$ cat src/rtl/temporizador_mef.sv
// temporizador_mef: timing controller for the coffee-machine state machine.
// Watches the external state code and restarts a one-second time base on
// every state change. It issues one TIMER or TIMER_2S pulse per timed visit
// and drives the heating progress bar.
module temporizador_mef #(
  parameter int unsigned TICK_DIV    = 50000000,
  parameter int unsigned T_ESCOLHA   = 10,
  parameter int unsigned T_PAGAMENTO = 15,
  parameter int unsigned T_ERRO      = 3,
  parameter int unsigned T_PRESS     = 2,
  parameter int unsigned T_AQUEC     = 10,
  parameter int unsigned T_PRONTO    = 5
) (
  input  logic       CLK,
  input  logic       RESET_N,
  input  logic [2:0] ESTADO,
  output logic       TIMER,
  output logic       TIMER_2S,
  output logic [5:0] SEGUNDOS,
  output logic [9:0] LEDS
);

  typedef enum logic [2:0] {
    ESPERANDO     = 3'b000,
    ESCOLHENDO    = 3'b001,
    SENSORES      = 3'b010,
    PAGAMENTO     = 3'b011,
    ERRO_VALOR    = 3'b100,
    PRESSURIZACAO = 3'b101,
    AQUECIMENTO   = 3'b110,
    PRONTO        = 3'b111
  } estado_e;

  // Progress period is computed in 64 bits so large TICK_DIV cannot overflow.
  localparam logic [63:0]  PROG_DIV  = (64'(T_AQUEC) * 64'(TICK_DIV)) / 64'd10;
  localparam int unsigned  PW        = (PROG_DIV > 64'd1) ? $clog2(PROG_DIV) : 1;
  localparam logic [PW-1:0] PROG_LAST = PW'(PROG_DIV - 64'd1);
  localparam logic [31:0]  TICK_LAST = 32'(TICK_DIV - 1);

  estado_e       estado_cur;
  estado_e       estado_ant_q, estado_ant_d;
  logic [31:0]   presc_q, presc_d;
  logic [5:0]    seg_q, seg_d;
  logic          fired_q, fired_d;
  logic [PW-1:0] prog_q, prog_d;
  logic [9:0]    leds_q, leds_d;
  logic          timer_q, timer_d;
  logic          timer2s_q, timer2s_d;

  logic          change;
  logic          tick;
  logic          prog_wrap;
  logic          timed;
  logic          is_press;
  logic [5:0]    limit;

  assign estado_cur = estado_e'(ESTADO);
  assign change     = (estado_cur != estado_ant_q);
  assign tick       = (presc_q == TICK_LAST);
  assign prog_wrap  = (prog_q == PROG_LAST);

  // Per-state timeout limit and which pulse ends the state.
  always_comb begin
    timed    = 1'b1;
    is_press = 1'b0;
    limit    = '0;
    case (estado_cur)
      ESCOLHENDO:    limit = 6'(T_ESCOLHA);
      PAGAMENTO:     limit = 6'(T_PAGAMENTO);
      ERRO_VALOR:    limit = 6'(T_ERRO);
      PRESSURIZACAO: begin
        limit    = 6'(T_PRESS);
        is_press = 1'b1;
      end
      AQUECIMENTO:   limit = 6'(T_AQUEC);
      PRONTO:        limit = 6'(T_PRONTO);
      default:       timed = 1'b0;
    endcase
  end

  // Time base, timeout pulse and progress bar next-state logic.
  always_comb begin
    estado_ant_d = estado_cur;
    presc_d      = presc_q;
    seg_d        = seg_q;
    fired_d      = fired_q;
    prog_d       = '0;
    leds_d       = '0;
    timer_d      = 1'b0;
    timer2s_d    = 1'b0;
    if (change) begin
      // A state change restarts everything and suppresses any pulse due now.
      presc_d = '0;
      seg_d   = '0;
      fired_d = 1'b0;
    end else begin
      presc_d = tick ? '0 : presc_q + 32'd1;
      if (tick && (seg_q != 6'd63)) begin
        seg_d = seg_q + 6'd1;
      end
      // The pulse follows the cycle in which SEGUNDOS first shows the limit;
      // fired blocks repeats while the state code is held.
      if (timed && !fired_q && (seg_q == limit)) begin
        fired_d = 1'b1;
        if (is_press) begin
          timer2s_d = 1'b1;
        end else begin
          timer_d = 1'b1;
        end
      end
      case (estado_cur)
        AQUECIMENTO: begin
          prog_d = prog_wrap ? '0 : prog_q + PW'(1);
          leds_d = prog_wrap ? {leds_q[8:0], 1'b1} : leds_q;
        end
        PRONTO:  leds_d = '1;
        default: leds_d = '0;
      endcase
    end
  end

  // State register with asynchronous active-low reset.
  always_ff @(posedge CLK or negedge RESET_N) begin
    if (!RESET_N) begin
      estado_ant_q <= ESPERANDO;
      presc_q      <= '0;
      seg_q        <= '0;
      fired_q      <= 1'b0;
      prog_q       <= '0;
      leds_q       <= '0;
      timer_q      <= 1'b0;
      timer2s_q    <= 1'b0;
    end else begin
      estado_ant_q <= estado_ant_d;
      presc_q      <= presc_d;
      seg_q        <= seg_d;
      fired_q      <= fired_d;
      prog_q       <= prog_d;
      leds_q       <= leds_d;
      timer_q      <= timer_d;
      timer2s_q    <= timer2s_d;
    end
  end

  assign TIMER    = timer_q;
  assign TIMER_2S = timer2s_q;
  assign SEGUNDOS = seg_q;
  assign LEDS     = leds_q;

endmodule

$ cat config.mk
export PLATFORM = ihp-sg13g2
export DESIGN_NAME = temporizador_mef
export DESIGN_NICKNAME = d
export VERILOG_FILES = /design/src/rtl/temporizador_mef.sv
export SDC_FILE = /design/constraint.sdc
export NUM_CORES = 1
export LEC_CHECK = 0
export BUFFER_PORTS_ARGS = -buffer_cell sg13g2_buf_2
export CORE_UTILIZATION = 25
export DETAILED_ROUTE_END_ITERATION = 8
export GPL_ROUTABILITY_DRIVEN = 0
export SYNTH_ARGS = -nofsm -noshare
export SYNTH_HDL_FRONTEND = slang
export SYNTH_SLANG_ARGS = --single-unit
$ cat constraint.sdc
create_clock -name CLK -period 2.4 [get_ports CLK]
set_input_delay 0.48 -clock CLK [delete_from_list [all_inputs] [get_ports CLK]]
set_output_delay 0.48 -clock CLK [all_outputs]
set_load 0.005 [all_outputs]
### Word level (Yosys, flattened, before mapping)

Cells that the tools add are included.

| storage, ports and cells | value |
|---|---|
| register bits | 80 |
| bits in latches | 0 |
| RAM bits | 0 |
| memory bits (read-only) | 0 |
| input bits | 5 |
| output and inout port bits | 18 |
| word-level logic and storage cells | 52 |
| memories kept | 0 |

| operators by class | value |
|---|---|
| add/subtract/negate cells | 3 |
| multiply operators | 0 |
| divide/modulo/power cells | 0 |
| order comparisons | 0 |
| equality and inequality tests | 12 |
| shifts and indexed selects | 0 |
| muxes and demuxes | 21 |
| bitwise gates (word level) | 0 |
| reduce and logical (&&, ||, !) cells | 8 |

Operators by type and width:

| cell | count |
|---|---|
| 26-bit two-way mux | 3 |
| 32-bit two-way mux | 2 |
| 32-bit by 1-bit adder with 32-bit output (second input constant) | 1 |
| 32-bit by 26-bit equality test with 1-bit output (second input constant) | 1 |
| 26-bit by 1-bit adder with 26-bit output (second input constant) | 1 |
| 26-bit equality test (second input constant) | 1 |
| 10-bit two-way mux | 2 |
| 10-bit one-hot mux with 2 select lines | 1 |
| 4-bit one-hot mux with 5 select lines | 1 |
| 3-bit equality test (second input constant) | 4 |
| 6-bit two-way mux | 2 |
| 1-bit two-way mux | 10 |
| 6-bit by 1-bit adder with 6-bit output (second input constant) | 1 |
| 6-bit equality test | 1 |
| 6-bit != test (second input constant) | 1 |
| 6-bit OR reduction | 1 |
| 2-bit nonzero test | 2 |
| 3-bit by 1-bit equality test with 1-bit output (second input constant) | 1 |
| 3-bit by 2-bit equality test with 1-bit output (second input constant) | 1 |
| 1-bit logical AND | 3 |
| 3-bit != test | 1 |
| 3-bit != test (second input constant) | 1 |
| 2-bit OR reduction | 1 |
| 1-bit logical NOT | 1 |

### Depth between registers and ports, before layout

Gate-level depths: netlist of run 1.

| depth | value |
|---|---|
| word-level depth | 7 |
| mapped depth | 8 |
| gate-level depth less buffers | 5 |

### Worst setup path after synthesis of run 1

Ideal clock, no wire load.

| path | value |
|---|---|
| path kind | input -> register |
| start point | in ESTADO[1] |
| end point | reg prog_q[23] |
| setup time | 0.122 ns |
| arrival | 1.350 ns |
| data required time | 2.278 ns |
| path slack | 0.929 ns |
| stages on the path | 8 |
| buffers on the path | 3 |
| cell sequence | buf_1 -> and2_1 -> nand4_1 -> or2_1 -> buf_1 -> nand2b_1 -> buf_2 -> nor2_1 |

| on the way | value |
|---|---|
| word-level cells in the longest chain between the ends | 3 |
| elaborated cells between the ends (all ways) | 4 |
| classes of those cells | eq/ne (2); mux (2) |

RTL lines:

| element | RTL line | text |
|---|---|---|
| start: declaration | 16 | `input logic [2:0] ESTADO,` |
| 3-bit equality test | 111 | `case (estado_cur)` |
| 26-bit two-way mux | 111 |  |
| 26-bit two-way mux * | 91 | `if (change) begin` |
| via prog_d[23] | 45 | `logic [PW-1:0] prog_q, prog_d;` |
| end signal: assignment | 138 | `prog_q <= prog_d;` |
| end: declaration | 45 |  |

Mark *: on every way through the listed nets, which the timed path passes. The rest lies on a longest branch.
A chain may end at the register's enable or synchronous reset.

### Worst setup path after layout of run 1

| path | value |
|---|---|
| start point | reg presc_q[0] |
| end point | reg presc_q[26] |

| on the way | value |
|---|---|
| word-level cells in the longest chain between the ends | 3 |
| elaborated cells between the ends (all ways) | 4 |
| classes of those cells | add/sub (1); eq/ne (1); mux (2) |

RTL lines:

| element | RTL line | text |
|---|---|---|
| start: declaration | 42 | `logic [31:0] presc_q, presc_d;` |
| start signal: assignment | 135 | `presc_q <= presc_d;` |
| 32-bit by 1-bit adder with 32-bit output / 32-bit by 26-bit equality test with 1-bit output (equally long branches) | 97, 59 |  |
| 32-bit two-way mux * | 97 | `presc_d = tick ? '0 : presc_q + 32'd1;` |
| 32-bit two-way mux * | 91 |  |
| via presc_d[26] | 42 |  |

Marked as above.

==> impl_metrics.py, run 1 <==
metrics = {
    "status": {
        "status": "finished with violations",
        "violations": "fanout limit",
    },
    "routing": {
        "postRouteAntennaNets": 0,
        "vias": 3112,
        "wirelength_microns": 11800,
        "drtIter0Drc": 107,
        "first_pass_iters": 4,
        "wire_per_inst_microns": 24.7,
        "drc": 0,
        "viasPerCell": 6.50,
    },
    "grt": {
        "grt_pass1_vias": 3209,
        "overflow": 0,
        "antenna_found_initial": 0,
        "grt_use_total_pct": 3.83,
        "grt_max_degree": 17,
        "grt_pass1_wl_microns": 19500,
    },
    "clock_network": {
        "clock_path_buffers": 2,
        "postCtsHoldBufs": 0,
        "cts_tree": "done",
        "cts_buffers": 17,
        "post-cts-setup-buffer-count": 0,
        "cts_resized": 0,
        "root_buffer": "buf_8",
        "htree_levels": 4,
        "clkSlewWorstSetupHoldPaths_ps": 30,
        "clk_latency_ps": 290,
        "cts.sinks": 80,
    },
    "pwr": {
        "p_int_mw": 2.82,
        "ir_drop_mv": 6.64,
        "seqPwrFrac_pct": 55.0,
        "p_per_area_nw_per_um2": 392,
        "p_comb_share_pct": 1.8,
        "power.leakage_nw": 1340,
        "clockPowerShare_pct": 43.1,
        "swShare_pct": 14.2,
        "switchingPower_mw": 0.469,
    },
    "place": {
        "dp_worst_setup_slack_ps": 638,
        "port-buffer-count": 22,
        "hpwl_microns": 8820,
    },
    "yosys": {
        "syn_nets": 436,
        "ys_seq_area_share_pct": 52.8,
        "post-synth-top-count-cell": "dfrbpq_1",
        "ys_top_cells_by_count": "dfrbpq_1, nor2_1, nor3_1",
        "synth_seq_cells": 80,
        "synthTopCellsByArea": "dfrbpq_1, xor2_1, xnor2_1",
        "synth_area_per_cell_sq_um": 17.2,
        "yosysUniqueCellTypes": 29,
        "synth-main-ff-cell": "dfrbpq_1",
        "ys_warn_count": 1,
        "yosys.area.top_type": "dfrbpq_1",
        "synth.top_cell.area_share_pct": 52.8,
        "synth_area_sq_um": 7420,
        "netlist_instances": 431,
    },
    "critical_path": {
        "start_kind": "register",
        "worstPathBufferInverterCount": 1,
        "worstPathArrival_ps": 1770,
        "cp_common_cell": "nand4_1",
        "critPathCaptureType": "register",
        "worst-endpoint-required_ps": 2550,
        "crit_family": "simple AND/OR/NAND/NOR gates",
        "ff2ff_setup_slack_ps": 780,
        "crit_cells": 6,
        "rr_worst_depth": 6,
        "crit_chain": "nand4_1 > buf_1 > nor4_1 > nand4_1 > or2_1 > a21oi_1",
        "cp_max_fo": 8,
        "slowest_delay_ps": 350,
        "worst-setup-path-type": "register to register",
        "critical_path.slowest_cell": "nor4_1",
    },
    "job": {
        "drv_cap": 0,
    },
    "timing": {
        "setup_viol": 0,
        "hold_viol_final": 0,
        "tns_ps": 0,
        "fin_crit_ps": 1620,
        "drv_slew": 0,
        "slew_headroom_pct": 84.3,
        "worst_slack_ps": 778,
        "max_freq_mhz": 617,
        "worst_slew_pin_slew_ps": 393,
        "drv_fanout": 1,
        "clock_skew_ps": 5.48,
        "finalCritPeriodShare_pct": 67.6,
        "whs_ps": 317,
        "rsz0062_at_grt": "false",
    },
    "hold_path": {
        "hold_path_class": "register to register",
        "hold_path_depth": 2,
    },
    "floorplan": {
        "dieArea_sq_um": 43000,
        "start_util_pct": 25.4,
        "num_rows": 45,
        "coreArea_sq_um": 29200,
        "tap_cells": 0,
        "die_h_microns": 207,
        "io_pins": 23,
        "die_w_microns": 207,
    },
    "finish": {
        "fin_nets": 486,
        "diodes": 0,
        "syn2layout_area_growth_pct": 13.3,
        "drive_above_1_share_pct": 9.19,
    },
}
## power groups by stage
stage	Combinational, mW	Sequential [mW]	Clock, mW
floorplan	0.0276	1.83	0
global placement	0.0585	1.83	0
detailed placement	0.0612	1.83	0
CTS	0.0614	1.81	1.44
global route	0.0678	1.81	1.49
finish	0.0608	1.81	1.42
## cell families after synthesis
group	Yosys count	synth area share, %
buffers and inverters	38	3.84
flip-flops	80	52.8
XOR/XNOR	55	10.8
AND/OR/NAND/NOR	233	29.2
AO/OA/AOI/OAI	25	3.40
## metal layers
metal	wire (microns)	vias up	share of wire, %	track usage [%]
Metal1	-	1641	-	-
Metal2	6540	1431	55	9.34
Metal3	5150	40	44	6.26
Metal4	125	0	1.1	0.0311
Metal5	0	-	0	0
## worst min-delay path, cell delays in order, from the launching register on
cell and delay, ps:
dfrbpq_1 180, o21ai_1 40, a21oi_1 50
## layout make-up
cell class                 instances  area [sq um]
fill                            1942         20800
timing repair buffer              59           472
inverter                          10          54.4
clock buffer                      17           749
multi-input combinational        313          3220
sequential                        80          3920
## metrics by stage
step	util, %	area [sq um]	cells	power, mW
final	28.8	8410	479	3.29
after global routing	28.8	8410	479	3.37
after CTS	28.8	8410	479	3.31
after global placement	26.2	7660	462	1.89
after floorplan	-	7420	431	1.86
after detailed placement	26.2	7660	462	1.89
## sequential cells by signal, summed over array words and instances (netlist names)
register	cells
LEDS	10
TIMER_2S	1
prog_q	26
SEGUNDOS	6
fired_q	1
estado_ant_q	3
presc_q	32
TIMER	1
## layout by cell type (no fill, tap or decap), types with 4 or more instances in the layout
master / n
nor3_1: 33
nand2b_1: 6
nand3b_1: 5
a21oi_1: 13
and2_1: 25
and4_1: 10
nor4_1: 11
inv_1: 10
dfrbpq_1: 80
nor2_1: 50
xnor2_1: 27
nor2b_1: 4
xor2_1: 28
o21ai_1: 6
buf_1: 35
buf_16: 16
or3_1: 4
nand3_1: 27
buf_2: 24
or2_1: 5
nand4_1: 22
nand2_1: 25
## path summary, 6_finish.rpt
check / from / to
setup / recovery: presc_q[0] / presc_q[26]
hold / removal: prog_q[25] / prog_q[25]
setup reg to reg: presc_q[0] / presc_q[26]
hold reg to reg: prog_q[25] / prog_q[25]
max in group asynchronous: RESET_N / prog_q[4]
min in group asynchronous: RESET_N / presc_q[13]
No activity file was read; power rests on OpenSTA's default activity.
==> run 2, diff against run 1 <==
Clock period 2.4 ns to 1.65 ns, I/O delays scaled along.
==> impl_metrics.py, run 2 (synthesis results as in run 1) <==
metrics = {
    "critical_path": {
        "worst-setup-path-type": "register to register",
        "worstSetupStartpoint": "prog_q[0]",
        "cp_max_fo": 6,
        "worstPathArrival_ps": 1640,
        "start_kind": "register",
        "r2r_start": "prog_q[0]",
        "worst-endpoint-required_ps": 1820,
        "slowest_delay_ps": 240,
        "critical_path.slowest_cell": "nand4_1",
        "critPathCaptureType": "register",
        "crit_chain": "nand4_1 > nor2_1 > nand4_1 > buf_1 > buf_1 > nor3_1 > nor3_1",
        "ff2ff_setup_slack_ps": 180,
    },
    "floorplan": {
        "num_rows": 45,
        "io_pins": 23,
        "tap_cells": 0,
        "start_util_pct": 25.4,
        "dieArea_sq_um": 43000,
        "die_w_microns": 207,
        "coreArea_sq_um": 29200,
        "die_h_microns": 207,
    },
    "clock_network": {
        "cts_resized": 0,
        "cts_tree": "done",
        "htree_levels": 4,
        "clk_latency_ps": 290,
        "cts_buffers": 17,
        "root_buffer": "buf_8",
        "post-cts-setup-buffer-count": 0,
        "clkSlewWorstSetupHoldPaths_ps": 30,
        "postCtsHoldBufs": 0,
        "cts.sinks": 80,
        "clock_path_buffers": 2,
    },
    "finish": {
        "fin_nets": 495,
        "regMostFlops": "presc_q",
        "largest_register_ff_count": 32,
        "drive_above_1_share_pct": 9.43,
        "final_area_sq_um": 8500,
        "diodes": 0,
        "mostFrequentLayoutCell": "dfrbpq_1",
        "syn2layout_area_growth_pct": 14.5,
        "final_cell_mix": "dfrbpq_1, nor2_1, buf_1, nor3_1, xor2_1",
    },
    "grt": {
        "overflow": 0,
        "grt_use_total_pct": 3.88,
        "antenna_found_initial": 0,
        "grt_max_degree": 17,
        "grt_pass1_wl_microns": 19900,
        "grt_pass1_vias": 3215,
    },
    "routing": {
        "wire_per_inst_microns": 24.4,
        "drtIter0Drc": 74,
        "viasPerCell": 6.48,
        "postRouteAntennaNets": 0,
        "drc": 0,
        "wl_metal2_microns": 6410,
        "vias": 3160,
        "wl_metal3_microns": 5340,
        "wirelength_microns": 11900,
        "wl_metal4_microns": 157,
        "first_pass_iters": 4,
    },
    "place": {
        "port-buffer-count": 22,
        "placed_area_sq_um": 7750,
        "dp_worst_setup_slack_ps": 184,
        "hpwl_microns": 9010,
    },
    "timing": {
        "finalCritPeriodShare_pct": 89.1,
        "setup_viol": 0,
        "rsz0062_at_grt": "false",
        "worst_slack_ps": 179,
        "tns_ps": 0,
        "max_freq_mhz": 680,
        "drv_slew": 0,
        "slew_headroom_pct": 86.4,
        "worst_slew_pin_slew_ps": 342,
        "hold_viol_final": 0,
        "clock_skew_ps": 7.36,
        "drv_fanout": 1,
        "fin_crit_ps": 1470,
    },
    "hold_path": {
        "hold_path_class": "input port to async pin",
    },
    "job": {
        "drv_cap": 0,
    },
    "status": {
        "violations": "fanout limit",
        "status": "finished with violations",
    },
    "pwr": {
        "ir_drop_mv": 5.24,
        "power_mw": 4.79,
        "p_per_area_nw_per_um2": 563,
        "power.leakage_nw": 1340,
    },
}
[run 2: cell types whose count changed in the layout (fill, tap and decap cells not counted)]
cell,before,now
buf_8,1,2
buf_1,35,42
buf_2,24,25
[run 2: through the flow]
stage	cells	hold slack (ps)	utilization (%)
6_report	488	271	29.1
5_1_grt	488	266	29.1
4_1_cts	488	263	29.1
3_5_place_dp	471	304	26.5
3_3_place_gp	471	295	26.5
2_1_floorplan	431	283	-
[run 2: metal layers]
layer | global-route usage (%) | part of all wire, % | vias to the layer above
Metal1 | - | - | 1668
Metal2 | 9.24 | 54 | 1448
Metal3 | 6.51 | 45 | 44
Metal4 | 0 | 1.3 | 0
Metal5 | 0 | 0 | -
[run 2: path summary, 6_finish.rpt]
kind                                   end  cells past startpoint
max                                LEDS[7]                      7
min                             presc_q[7]                      1
max reg2reg                        LEDS[7]                      7
min reg2reg                    SEGUNDOS[3]                      2
max in group asynchronous        prog_q[3]                      3
min in group CLK           estado_ant_q[1]                      2
[run 2: critical path: cells and delay by family, from the launching register on]
family	cells	cell delay (ps)
buf+inv	2	300
simple gates	5	820
flops	1	230
[run 2: area by class of cell]
cell class | count | area, sq um
inverter | 10 | 54.4
sequential | 80 | 3920
clock buffer | 17 | 749
fill | 1919 | 20700
timing repair buffer | 68 | 555
multi-input combinational | 313 | 3220
[run 2: power by group]
group	internal [mW]	switching, mW
combinational	0.0319	0.0631
clock	1.45	0.605
sequential	2.63	0.00479
total	4.11	0.673
==> run 3, diff against run 2 <==
Clock period 1.65 ns to 1.6 ns, I/O delays scaled along.
==> impl_metrics.py, run 3 (synthesis results as in run 1) <==
metrics = {
    "critical_path": {
        "r2r_start": "prog_q[0]",
        "slowest_delay_ps": 260,
        "worstSetupStartpoint": "prog_q[0]",
        "cp_max_fo": 7,
        "critical_path.slowest_cell": "nand4_1",
        "crit_chain": "nand4_1 > nor2_1 > nand4_1 > buf_1 > buf_1 > nor3_1 > nor3_1",
        "worst-setup-path-type": "register to register",
        "worstPathArrival_ps": 1630,
        "critPathCaptureType": "register",
        "start_kind": "register",
        "worst-endpoint-required_ps": 1770,
    },
    "place": {
        "dp.cells": 469,
        "hpwl_microns": 8830,
        "port-buffer-count": 22,
    },
    "grt": {
        "grt_pass1_vias": 3269,
        "grt_pass1_wl_microns": 19300,
        "grt_use_total_pct": 3.78,
        "antenna_found_initial": 0,
        "overflow": 0,
        "grt_max_degree": 17,
    },
    "routing": {
        "wl_metal3_microns": 5040,
        "vias": 3152,
        "wirelength_microns": 11600,
        "postRouteAntennaNets": 0,
        "drtIter0Drc": 120,
        "wl_metal4_microns": 199,
        "viasPerCell": 6.45,
        "wl_metal2_microns": 6360,
        "drc": 0,
        "wire_per_inst_microns": 23.7,
        "first_pass_iters": 4,
    },
    "finish": {
        "fin_nets": 496,
        "diodes": 0,
        "regArea_sq_um": 3920,
        "multi_input_area_sq_um": 3230,
        "finalNonFillerCells": 489,
        "n_fill_cell": 1917,
        "largest_register_ff_count": 32,
        "syn2layout_area_growth_pct": 14.5,
        "final_cell_mix": "dfrbpq_1, nor2_1, buf_1, nor3_1, xor2_1",
        "drive_above_1_share_pct": 9.20,
        "mostFrequentLayoutCell": "dfrbpq_1",
        "regMostFlops": "presc_q",
    },
    "timing": {
        "drv_fanout": 1,
        "max_freq_mhz": 685,
        "setup_viol": 0,
        "worst_slew_pin_slew_ps": 368,
        "slew_headroom_pct": 85.3,
        "hold_viol_final": 0,
        "fin_crit_ps": 1460,
        "drv_slew": 0,
        "finalCritPeriodShare_pct": 91.2,
        "clock_skew_ps": 6.34,
        "tns_ps": 0,
        "rsz0062_at_grt": "false",
    },
    "floorplan": {
        "coreArea_sq_um": 29200,
        "start_util_pct": 25.4,
        "io_pins": 23,
        "die_h_microns": 207,
        "tap_cells": 0,
        "dieArea_sq_um": 43000,
        "num_rows": 45,
        "die_w_microns": 207,
    },
    "pwr": {
        "clockPowerShare_pct": 42.9,
        "power.leakage_nw": 1340,
        "p_per_area_nw_per_um2": 580,
        "p_comb_share_pct": 1.9,
        "ir_drop_mv": 4.14,
        "swShare_pct": 14.0,
        "switchingPower_mw": 0.687,
        "power_mw": 4.93,
        "seqPwrFrac_pct": 55.2,
        "p_int_mw": 4.24,
    },
    "clock_network": {
        "cts_buffers": 17,
        "clkSlewWorstSetupHoldPaths_ps": 30,
        "clock_path_buffers": 2,
        "root_buffer": "buf_8",
        "cts.sinks": 80,
        "cts_tree": "done",
        "clk_latency_ps": 290,
        "htree_levels": 4,
    },
    "status": {
        "violations": "fanout limit",
        "status": "finished with violations",
    },
    "hold_path": {
        "hold_path.startpoint": "ESTADO[1]",
        "hold_path_class": "input port to register",
    },
    "job": {
        "drv_cap": 0,
    },
}
[run 3: path summary, 6_finish.rpt]
kind | cells past startpoint | slack, ps | end
hold reg to reg | 1 | 310 | prog_q[0]
hold / removal | 1 | 140 | estado_ant_q[1]
setup / recovery | 7 | 140 | LEDS[6]
min in group asynchronous | 2 | 420 | presc_q[8]
max in group asynchronous | 3 | 820 | prog_q[8]
setup reg to reg | 7 | 140 | LEDS[6]
[run 3: cell type report]
| class | count | area share [%] |
|---|---|---|
| Timing Repair Buffer | 69 | 6.41 |
| Multi-Input combinational cell | 313 | 38.0 |
| Sequential cell | 80 | 46.1 |
| Inverter | 10 | 0.641 |
| Clock buffer | 17 | 8.82 |
[run 3: timing repair]
action                     in CTS  in global routing
hold buffers                    0                  0
setup endpoints to repair       0                 18
gates resized for setup         0                  1
setup buffers                   0                  3
[run 3: worst max-delay path, delay by kind of cell (launching register included)]
family / cells / cell delay [ps]
and+or+nand+nor: 5 / 830
buffers and inverters: 2 / 270
DFF: 1 / 220
[run 3: layer usage]
metal,up-vias,global-route usage [%],part of all wire (%)
Metal4,0,0,1.7
Metal3,50,6.19,43
Metal2,1437,9.22,55
Metal1,1665,-,-
Metal5,-,0,0
[run 3: through the flow]
stage | setup WS (ps) | hold WS (ps) | instance area, sq um | util (%)
after floorplan | 289 | 283 | 7420 | -
after CTS | 68.2 | 129 | 8460 | 29.0
after global routing | 12.9 | 123 | 8500 | 29.1
after global placement | 129 | 299 | 7710 | 26.4
after detailed placement | 78.1 | 311 | 7710 | 26.4
final | 141 | 143 | 8500 | 29.1
[run 3: power groups by stage]
stage | combinational [mW] | sequential, mW | clock [mW]
6_report | 0.0920 | 2.72 | 2.11
5_1_grt | 0.103 | 2.72 | 2.23
4_1_cts | 0.0939 | 2.72 | 2.16
3_5_place_dp | 0.0937 | 2.74 | 0
3_3_place_gp | 0.0904 | 2.74 | 0
2_1_floorplan | 0.0414 | 2.74 | 0
